[config.mk]
export PLATFORM = asap7
export DESIGN_NAME = core_run_scheduler
export DESIGN_NICKNAME = d
export VERILOG_FILES = /design/src/rtl/core_run_scheduler.sv
export SDC_FILE = /design/constraint.sdc
export NUM_CORES = 1
export LEC_CHECK = 0
export BUFFER_PORTS_ARGS = -buffer_cell BUFx4_ASAP7_75t_R
export CAP_MARGIN = 15
export CORE_ASPECT_RATIO = 2
export CORE_UTILIZATION = 33
export CORNER = BC
export DETAILED_ROUTE_END_ITERATION = 8
export PLACE_DENSITY = 0.62
export SYNTH_ARGS = -nofsm -noshare
export SYNTH_HDL_FRONTEND = slang
export SYNTH_SLANG_ARGS = --single-unit
export TNS_END_PERCENT = 100
[constraint.sdc]
# times in ps, capacitances in fF
create_clock -name clk -period 395 [get_ports clk]
set_input_delay 19.75 -clock clk [delete_from_list [all_inputs] [get_ports clk]]
set_output_delay 19.75 -clock clk [all_outputs]
set_load 1 [all_outputs]
[src/rtl/core_run_scheduler.sv]
// rtl/core_run_scheduler.sv - host-command sequencer gating the core clock enable and reset
module core_run_scheduler #(
    parameter int CNT_WIDTH = 32
) (
    input  logic                 clk,
    input  logic                 reset,
    input  logic                 cmd_valid,
    output logic                 cmd_ready,
    input  logic [2:0]           cmd_op,
    input  logic [31:0]          cmd_arg,
    output logic                 clk_core_en,
    output logic                 reset_core,
    input  logic                 rvfi_valid,
    input  logic                 rvfi_trap,
    input  logic                 rvfi_halt,
    input  logic [31:0]          rvfi_pc_wdata,
    output logic                 busy,
    output logic                 done_valid,
    output logic [1:0]           done_cause,
    output logic                 cmd_error,
    output logic [CNT_WIDTH-1:0] cycle_count,
    output logic [CNT_WIDTH-1:0] retired_count
);

    typedef enum logic [2:0] {
        S_IDLE,
        S_RESETTING,
        S_RUN_CYC,
        S_RUN_BP,
        S_RUN_INSN
    } state_t;

    localparam logic [2:0] OP_NOP         = 3'd0;
    localparam logic [2:0] OP_RESET_CORE  = 3'd1;
    localparam logic [2:0] OP_RUN_CYCLES  = 3'd2;
    localparam logic [2:0] OP_RUN_UNTIL   = 3'd3;
    localparam logic [2:0] OP_STEP_INSN   = 3'd4;
    localparam logic [2:0] OP_HALT        = 3'd5;
    localparam logic [2:0] OP_CLEAR_COUNT = 3'd6;

    localparam logic [1:0] CAUSE_COUNT = 2'd0;
    localparam logic [1:0] CAUSE_BP    = 2'd1;
    localparam logic [1:0] CAUSE_TRAP  = 2'd2;
    localparam logic [1:0] CAUSE_HALT  = 2'd3;

    state_t                 state, state_d;
    logic [31:0]            remain, remain_d;
    logic [31:0]            target, target_d;
    logic                   en_d, rc_d, dv_d, err_d;
    logic [1:0]             dc_d;
    logic [CNT_WIDTH-1:0]   cyc_d, ret_d;
    logic                   accept, retire;
    logic                   trap_ev, bp_ev, cnt_ev, halt_ev;

    // Ready and busy are pure decodes of the registered state.
    assign cmd_ready = (state != S_RESETTING);
    assign busy      = (state != S_IDLE);
    assign accept    = cmd_valid && cmd_ready;
    assign retire    = clk_core_en && rvfi_valid;

    // Next-state and next-output computation; remain doubles as reset length and run down-counter.
    always_comb begin
        state_d  = state;
        remain_d = remain;
        target_d = target;
        en_d     = clk_core_en;
        rc_d     = reset_core;
        dv_d     = done_valid;
        dc_d     = done_cause;
        err_d    = 1'b0;
        cyc_d    = cycle_count;
        ret_d    = retired_count;
        trap_ev  = 1'b0;
        bp_ev    = 1'b0;
        cnt_ev   = 1'b0;
        halt_ev  = 1'b0;
        case (state)
            S_IDLE: begin
                if (accept && cmd_op != OP_NOP) begin
                    dv_d = 1'b0;
                    case (cmd_op)
                        OP_RESET_CORE: begin
                            state_d  = S_RESETTING;
                            remain_d = (cmd_arg[7:0] == 8'd0) ? 32'd1 : {24'd0, cmd_arg[7:0]};
                            en_d     = 1'b1;
                            rc_d     = 1'b1;
                        end
                        OP_RUN_CYCLES, OP_STEP_INSN: begin
                            if (cmd_arg == 32'd0) begin
                                dv_d = 1'b1;
                                dc_d = CAUSE_COUNT;
                            end else begin
                                state_d  = (cmd_op == OP_RUN_CYCLES) ? S_RUN_CYC : S_RUN_INSN;
                                remain_d = cmd_arg;
                                en_d     = 1'b1;
                            end
                        end
                        OP_RUN_UNTIL: begin
                            state_d  = S_RUN_BP;
                            target_d = cmd_arg;
                            en_d     = 1'b1;
                        end
                        OP_CLEAR_COUNT: begin
                            cyc_d = '0;
                            ret_d = '0;
                        end
                        OP_HALT: begin
                        end
                        default: err_d = 1'b1;
                    endcase
                end
            end
            S_RESETTING: begin
                if (remain == 32'd1) begin
                    state_d = S_IDLE;
                    en_d    = 1'b0;
                    rc_d    = 1'b0;
                end else begin
                    remain_d = remain - 32'd1;
                end
            end
            default: begin
                if (clk_core_en) begin
                    cyc_d = cycle_count + 1'b1;
                end
                if (retire) begin
                    ret_d = retired_count + 1'b1;
                end
                if (state == S_RUN_CYC || (state == S_RUN_INSN && retire)) begin
                    remain_d = remain - 32'd1;
                    cnt_ev   = (remain == 32'd1);
                end
                trap_ev = retire && (rvfi_trap || rvfi_halt);
                bp_ev   = (state == S_RUN_BP) && retire && (rvfi_pc_wdata == target);
                halt_ev = accept && (cmd_op == OP_HALT);
                if (accept && cmd_op != OP_NOP && cmd_op != OP_HALT) begin
                    err_d = 1'b1;
                end
                if (trap_ev || bp_ev || cnt_ev || halt_ev) begin
                    state_d = S_IDLE;
                    en_d    = 1'b0;
                    dv_d    = 1'b1;
                    if (trap_ev)     dc_d = CAUSE_TRAP;
                    else if (bp_ev)  dc_d = CAUSE_BP;
                    else if (cnt_ev) dc_d = CAUSE_COUNT;
                    else             dc_d = CAUSE_HALT;
                end
            end
        endcase
    end

    // State and output registers; the core is held in reset from power-up.
    always_ff @(posedge clk or negedge reset) begin
        if (!reset) begin
            state         <= S_IDLE;
            remain        <= 32'd0;
            target        <= 32'd0;
            clk_core_en   <= 1'b0;
            reset_core    <= 1'b1;
            done_valid    <= 1'b0;
            done_cause    <= 2'd0;
            cmd_error     <= 1'b0;
            cycle_count   <= '0;
            retired_count <= '0;
        end else begin
            state         <= state_d;
            remain        <= remain_d;
            target        <= target_d;
            clk_core_en   <= en_d;
            reset_core    <= rc_d;
            done_valid    <= dv_d;
            done_cause    <= dc_d;
            cmd_error     <= err_d;
            cycle_count   <= cyc_d;
            retired_count <= ret_d;
        end
    end

endmodule

# Word-level counts from Yosys, hierarchy flattened
# Index checks and enable logic that the tools add are counted.
dict set report op_classes {
  n_addsub 3
  n_eq_ne 25
  reduce_logical 38
  bitwise 1
  mux 48
}
# op count
set ops {}
lappend ops {{32-bit 2-to-1 mux} 8}
lappend ops {{32-bit case mux with 2 select lines} 4}
lappend ops {{32-bit by 1-bit adder with 32-bit output (second input constant)} 2}
lappend ops {{32-bit by 1-bit equality test with 1-bit output (second input constant)} 1}
lappend ops {{32-bit equality test} 1}
lappend ops {{32-bit zero test} 1}
lappend ops {{32-bit by 1-bit subtractor with 32-bit output (second input constant)} 1}
lappend ops {{5-bit AND reduction} 4}
lappend ops {{1-bit 2-to-1 mux} 15}
lappend ops {{3-bit 2-to-1 mux} 5}
lappend ops {{2-bit 2-to-1 mux} 7}
lappend ops {{3-bit by 2-bit equality test with 1-bit output (second input constant)} 4}
lappend ops {{3-bit equality test (second input constant)} 4}
lappend ops {{4-bit AND reduction} 3}
lappend ops {{3-bit nonzero test} 4}
lappend ops {{1-bit case mux with 2 select lines} 5}
lappend ops {{1-bit logical AND} 9}
lappend ops {{3-bit case mux with 3 select lines} 1}
lappend ops {{8-bit zero test} 1}
lappend ops {{8-bit 2-to-1 mux} 1}
lappend ops {{2-bit != test (second input constant)} 4}
lappend ops {{2-bit nonzero test} 4}
lappend ops {{3-bit by 1-bit equality test with 1-bit output (second input constant)} 2}
lappend ops {{2-bit by 1-bit != test with 1-bit output (second input constant)} 3}
lappend ops {{other kinds (12)} 21}
dict set report word_totals {
  elab_cells 125
  regBits 137
  in_bits 73
}

# Longest topological paths before layout
dict set report logic_depth {
  word_depth 10
  ltp_mapped 10
  depth_no_buf 8
}

# Least setup slack after synthesis
# Ideal clock, no wire load.
dict set report synth_timing {
  path_type {flip-flop to flip-flop}
  startpoint {register retired_count[0]}
  endpoint {register retired_count[31]}
  stages_incl_launch_ff 9
  arrival_time_ps 270.3
  setup_slack_ps 110.1
  period_less_slack_ps 284.9
  required_ps 380.4
  setup_time_ps 14.6
  path_cell_list {DFFASRHQNx1 -> OR3x1 -> OR4x1 -> OR2x2 -> BUFx2 -> OR5x1 -> OR5x1 -> XNOR2x2 -> AND2x2}
}
dict set report synth_via {
  elab_chain_len 3
}
# item line_no
set synth_lines {}
lappend synth_lines {{start: declaration} 22} ;# output logic [CNT_WIDTH-1:0] retired_count
lappend synth_lines {{start signal: assignment} 175} ;# retired_count <= ret_d;
lappend synth_lines {{32-bit by 1-bit adder with 32-bit output} 127} ;# ret_d = retired_count + 1'b1;
lappend synth_lines {{32-bit 2-to-1 mux} 126} ;# if (retire) begin
lappend synth_lines {{32-bit case mux with 2 select lines} 77} ;# case (state)
# No other way between the ends. The select of a mux whose other input is x is not followed.
# A chain may end at the register's enable or synchronous reset.

# Worst setup path after layout
dict set report layout_timing {
  startpoint {register state[2]}
  endpoint {register remain[19]}
}
dict set report layout_via {
  elab_chain_len 5
  elab_cells_between_ends 16
}
# item line_no
set layout_lines {}
lappend layout_lines {{start: declaration} 46} ;# state_t state, state_d;
lappend layout_lines {{start signal: assignment} 166} ;# state <= state_d;
lappend layout_lines {{3-bit by 1-bit != test with 1-bit output / 3-bit equality test (equally long branches)} {56, 129}}
lappend layout_lines {{1-bit logical AND (on tied branches)} {58, 129}}
lappend layout_lines {{1-bit logical AND / 1-bit logical OR (equally long branches)} {79, 129}}
lappend layout_lines {{2-bit != test (no line) / 3-bit nonzero test (equally long branches)} n/a}
lappend layout_lines {{5-bit AND reduction (no line)} n/a}
lappend layout_lines {{end signal: assignment} 167} ;# remain <= remain_d;
lappend layout_lines {{end: declaration} 47} ;# logic [31:0] remain, remain_d;
# Several ways; a longest one is shown, not always the timed one.

==> flow_results.xml <==
<?xml version="1.0" encoding="UTF-8"?>
<metrics>
  <group name="run_status">
    <metric name="run_status" unit="">finished clean</metric>
  </group>
  <group name="flow_run">
    <metric name="max_cap_violations" unit="">0</metric>
  </group>
  <group name="timing">
    <metric name="setup-violations-final" unit="">0</metric>
    <metric name="finalWorstSetupSlack" unit="ps">43.6</metric>
    <metric name="tightestPinTransition" unit="ps">143</metric>
    <metric name="max_freq" unit="MHz">2850</metric>
    <metric name="rsz0062_at_grt" unit="">no</metric>
    <metric name="timing.slew.headroom" unit="%">55.4</metric>
    <metric name="finalCritPeriodShare" unit="%">89.0</metric>
    <metric name="fin_crit" unit="ps">351</metric>
    <metric name="slew_viol_final" unit="">0</metric>
    <metric name="hold_viol_final" unit="">0</metric>
    <metric name="finalSetupTns" unit="ps">0</metric>
    <metric name="timing.clock.skew" unit="ps">5.23</metric>
  </group>
  <group name="logic_synthesis">
    <metric name="yosysUniqueCellTypes" unit="">39</metric>
    <metric name="synth-compound-area-share" unit="%">20.7</metric>
    <metric name="synth_area_leaders" unit="">DFFASRHQNx1_ASAP7_75t_R, AO21x1_ASAP7_75t_R, XNOR2x2_ASAP7_75t_R</metric>
    <metric name="ys_seq_area_share" unit="%">44.2</metric>
    <metric name="yosys.area_share.adder" unit="%">0</metric>
    <metric name="yosysWarningCount" unit="">1</metric>
    <metric name="ys_dominant_reg_cell" unit="">DFFASRHQNx1_ASAP7_75t_R</metric>
    <metric name="synth_commonest_cells" unit="">DFFASRHQNx1_ASAP7_75t_R, INVx1_ASAP7_75t_R, AO21x1_ASAP7_75t_R</metric>
    <metric name="largest_family_of_logic_cells_by_synthesized_area" unit="">simple AND/OR/NAND/NOR gates</metric>
    <metric name="synthDominantAreaCellType" unit="">DFFASRHQNx1_ASAP7_75t_R</metric>
    <metric name="yosysTopAreaCellShare" unit="%">44.2</metric>
    <metric name="syn_inst" unit="">836</metric>
    <metric name="async_flop_share" unit="%">100</metric>
    <metric name="fraction_of_the_mapped_netlist_area_in_simple_logic_gates" unit="%">23.5</metric>
    <metric name="synth-xor-area-share" unit="%">5.20</metric>
    <metric name="synth_area" unit="um^2">117</metric>
    <metric name="syn-mean-instance-area" unit="um^2">0.140</metric>
    <metric name="synth.most_common_cell" unit="">DFFASRHQNx1_ASAP7_75t_R</metric>
    <metric name="synth_seq_cells" unit="">137</metric>
  </group>
  <group name="route">
    <metric name="detail_route.drc_violations" unit="">0</metric>
    <metric name="wirelength" unit="mm">3.10</metric>
    <metric name="initialDrtViolationCount" unit="">194</metric>
    <metric name="vias" unit="">9302</metric>
    <metric name="vias_per_cell" unit="">6.70</metric>
    <metric name="firstDrtPassIters" unit="">3</metric>
    <metric name="final_antenna_net_count" unit="">0</metric>
    <metric name="drt-wirelength-per-cell" unit="um">2.23</metric>
  </group>
  <group name="placement">
    <metric name="dp.final_hpwl" unit="mm">2.32</metric>
    <metric name="io_buffer_count" unit="">144</metric>
    <metric name="placement.cell_area" unit="um^2">142</metric>
    <metric name="routabilityCongestion" unit="">0.564</metric>
    <metric name="place_ws" unit="ps">77.2</metric>
  </group>
  <group name="worst_setup_path">
    <metric name="critical_path.startpoint_type" unit="">flip-flop</metric>
    <metric name="cp.buffers_inverters" unit="">3</metric>
    <metric name="dominant_delay_contributor_by_cell_family_on_the_critical_path" unit="">compound AO/OA/AOI/OAI gates</metric>
    <metric name="critical_path.max_stage_delay" unit="ps">63</metric>
    <metric name="worst-r2r-setup-slack" unit="ps">44</metric>
    <metric name="critical_path.reg2reg.endpoint" unit="">remain[19]</metric>
    <metric name="r2r_start" unit="">state[2]</metric>
    <metric name="cp_max_fo" unit="">49</metric>
    <metric name="timing_worst_setup_path_type" unit="">flip-flop to flip-flop</metric>
    <metric name="path_cells" unit="">AND3x4 &gt; INVx4 &gt; BUFx3 &gt; AO21x1 &gt; AOI21x1 &gt; OR3x1 &gt; NOR2x1 &gt; BUFx6f &gt; OA211x2 &gt; AOI21x1</metric>
    <metric name="critPathMostFrequentCell" unit="">AOI21x1_ASAP7_75t_R</metric>
    <metric name="endpoint_kind" unit="">flip-flop</metric>
    <metric name="critical_path_arrival" unit="ps">396</metric>
    <metric name="r2r_cells" unit="">10</metric>
    <metric name="crit_required" unit="ps">439</metric>
    <metric name="worst_path_max_delay_cell" unit="">DFFASRHQNx1_ASAP7_75t_R</metric>
  </group>
  <group name="floorplanning">
    <metric name="floorplan.die.width" unit="um">15.3</metric>
    <metric name="initial_core_util" unit="%">33.4</metric>
    <metric name="rows" unit="">98</metric>
    <metric name="die_area" unit="um^2">440</metric>
    <metric name="core-area" unit="um^2">351</metric>
    <metric name="boundary_pin_count" unit="">145</metric>
    <metric name="die_height" unit="um">28.7</metric>
  </group>
  <group name="worst_hold_path">
    <metric name="min_path_type" unit="">primary input to flip-flop</metric>
    <metric name="hold_path_end" unit="">remain[14]</metric>
    <metric name="worstHoldStart" unit="">cmd_arg[14]</metric>
    <metric name="hold-path-cell-count" unit="">5</metric>
  </group>
  <group name="global_routing">
    <metric name="grt.busiest_layer" unit="">M3</metric>
    <metric name="grt_first_pass_wirelength" unit="mm">4.71</metric>
    <metric name="globalRoutem2Util" unit="%">17.4</metric>
    <metric name="first_global_vias" unit="">8623</metric>
    <metric name="groute.layer.m4.usage" unit="%">2.62</metric>
    <metric name="global_route.overflow_total" unit="">0</metric>
    <metric name="groute.layer.m3.usage" unit="%">19.1</metric>
    <metric name="pin_count_of_the_biggest_net_entering_global_routing" unit="">57</metric>
    <metric name="track_usage" unit="%">8.66</metric>
  </group>
  <group name="layout">
    <metric name="fin_area" unit="um^2">155</metric>
    <metric name="nFillCells" unit="">1769</metric>
    <metric name="final_net_count" unit="">1253</metric>
    <metric name="ff_latch_area" unit="um^2">51.9</metric>
    <metric name="multi_input_comb_area" unit="um^2">58.2</metric>
    <metric name="insertedDiodeCount" unit="">0</metric>
    <metric name="area.growth.synth_to_final" unit="%">32.1</metric>
    <metric name="final_layout_size_suffix_gt1_share" unit="%">32.6</metric>
  </group>
  <group name="clock_network">
    <metric name="clkSlewWorstSetupHoldPaths" unit="ps">12</metric>
    <metric name="clock_sink_count" unit="">137</metric>
    <metric name="clock_tree_from_tritoncts" unit="">done</metric>
    <metric name="cts_setup_buffers" unit="">0</metric>
    <metric name="worstSkewPairLatency" unit="ps">60</metric>
    <metric name="cts_hold_buf" unit="">77</metric>
    <metric name="h-tree-depth" unit="">4</metric>
    <metric name="cts.root.buffer_cell" unit="">BUFx8_ASAP7_75t_R</metric>
    <metric name="cts_buffers" unit="">17</metric>
    <metric name="clock_path_buffers" unit="">2</metric>
    <metric name="ctsResizeCount" unit="">0</metric>
  </group>
  <group name="power_and_ir_drop">
    <metric name="static-leakage-power" unit="nW">78.7</metric>
    <metric name="power.density_cell_area" unit="nW/um^2">21500</metric>
    <metric name="maximum_vdd_ir_drop" unit="uV">7890</metric>
  </group>
</metrics>
-- placed cells by master, fill, tap and decap left out, types with 7 or more instances in the layout --
master / netlist / routed
AO32x1_ASAP7_75t_R: 10 / 10
XNOR2x2_ASAP7_75t_R: 35 / 35
BUFx16f_ASAP7_75t_R: 0 / 16
AO21x1_ASAP7_75t_R: 93 / 93
BUFx4_ASAP7_75t_R: 0 / 144
AOI22x1_ASAP7_75t_R: 10 / 10
AND2x2_ASAP7_75t_R: 43 / 43
INVx1_ASAP7_75t_R: 94 / 94
TIEHIx1_ASAP7_75t_R: 1 / 137
OR3x1_ASAP7_75t_R: 34 / 34
BUFx3_ASAP7_75t_R: 2 / 7
NOR2x1_ASAP7_75t_R: 55 / 55
OA211x2_ASAP7_75t_R: 8 / 8
OR4x1_ASAP7_75t_R: 31 / 31
DFFASRHQNx1_ASAP7_75t_R: 137 / 137
AND4x1_ASAP7_75t_R: 18 / 18
OR5x1_ASAP7_75t_R: 11 / 11
OAI22x1_ASAP7_75t_R: 8 / 8
OA21x2_ASAP7_75t_R: 13 / 13
BUFx2_ASAP7_75t_R: 38 / 77
NAND2x1_ASAP7_75t_R: 34 / 34
AND3x1_ASAP7_75t_R: 46 / 46
OR2x2_ASAP7_75t_R: 16 / 16
OAI21x1_ASAP7_75t_R: 32 / 32
AOI21x1_ASAP7_75t_R: 30 / 30
AO22x1_ASAP7_75t_R: 9 / 9
-- layout make-up --
type	count	share of cell area (%)
Tap cell	196	3.68
Timing Repair Buffer	231	13.8
Clock inverter	12	1.06
Tie cell	137	3.86
Multi-Input combinational cell	561	37.6
Inverter	95	2.71
Sequential cell	137	33.5
Clock buffer	20	3.87
-- logic make-up (layout without fill, tap and decap cells) --
logic type                Yosys count  after routing
xor gates and xnor gates           38             38
DFF                               137            137
AOI/OAI and AO/OA                 224            224
and+or+nand+nor                   299            299
other                               1            137
buffers and inverters             137            358
-- per-layer routing --
metal / part of all wire (%) / vias up / wire [um]
M1: - / 3462 / -
M2: 33 / 5225 / 1020
M3: 55 / 528 / 1700
M4: 8.6 / 87 / 267
M5: 3.5 / 0 / 110
M6: 0 / 0 / 0
M7: 0 / - / 0
-- stage by stage --
stage               std cells  util [%]  hold WS [ps]  total power, mW
floorplan                 972         -         -6.04             2.21
global placement         1280      40.4          38.1             2.56
detailed placement       1280      40.4          38.0             2.57
CTS                      1389      44.1         0.256             3.34
global route             1389      44.1         0.868             3.44
finish                   1389      44.1          2.28             3.33
-- report_power, final --
| part | total, mW | internal [mW] | switching [mW] |
|---|---|---|---|
| clock network | 0.738 | 0.459 | 0.279 |
| registers | 1.11 | 0.811 | 0.297 |
| logic | 1.49 | 0.788 | 0.700 |
-- worst max-delay path by stage --
stage | startpoint | endpoint | slack [ps] | cells past startpoint
global route | state[2] | remain[19] | 45 | 10
detailed placement | state[2] | remain[19] | 77 | 10
finish | state[2] | remain[19] | 44 | 10
global placement | state[2] | cycle_count[30] | 82 | 8
floorplan | retired_count[0] | retired_count[31] | 110 | 8
CTS | state[2] | cycle_count[30] | 72 | 8
-- sequential cells by signal (all words and copies together), names as in the netlist --
signal,flops
reset_core,1
retired_count,32
cycle_count,32
target,32
done_cause,2
clk_core_en,1
state,3
done_valid,1
remain,32
cmd_error,1
-- worst register-to-register path, stage delays in order, from the launching register on --
cell and delay, ps:
DFFASRHQNx1_ASAP7_75t_R 63, AND3x4_ASAP7_75t_R 31, INVx4_ASAP7_75t_R 6, BUFx3_ASAP7_75t_R 31
AO21x1_ASAP7_75t_R 36, AOI21x1_ASAP7_75t_R 12, OR3x1_ASAP7_75t_R 16, NOR2x1_ASAP7_75t_R 10
BUFx6f_ASAP7_75t_R 20, OA211x2_ASAP7_75t_R 100, AOI21x1_ASAP7_75t_R 10
Note: power is estimated with default switching activity, not from simulation.
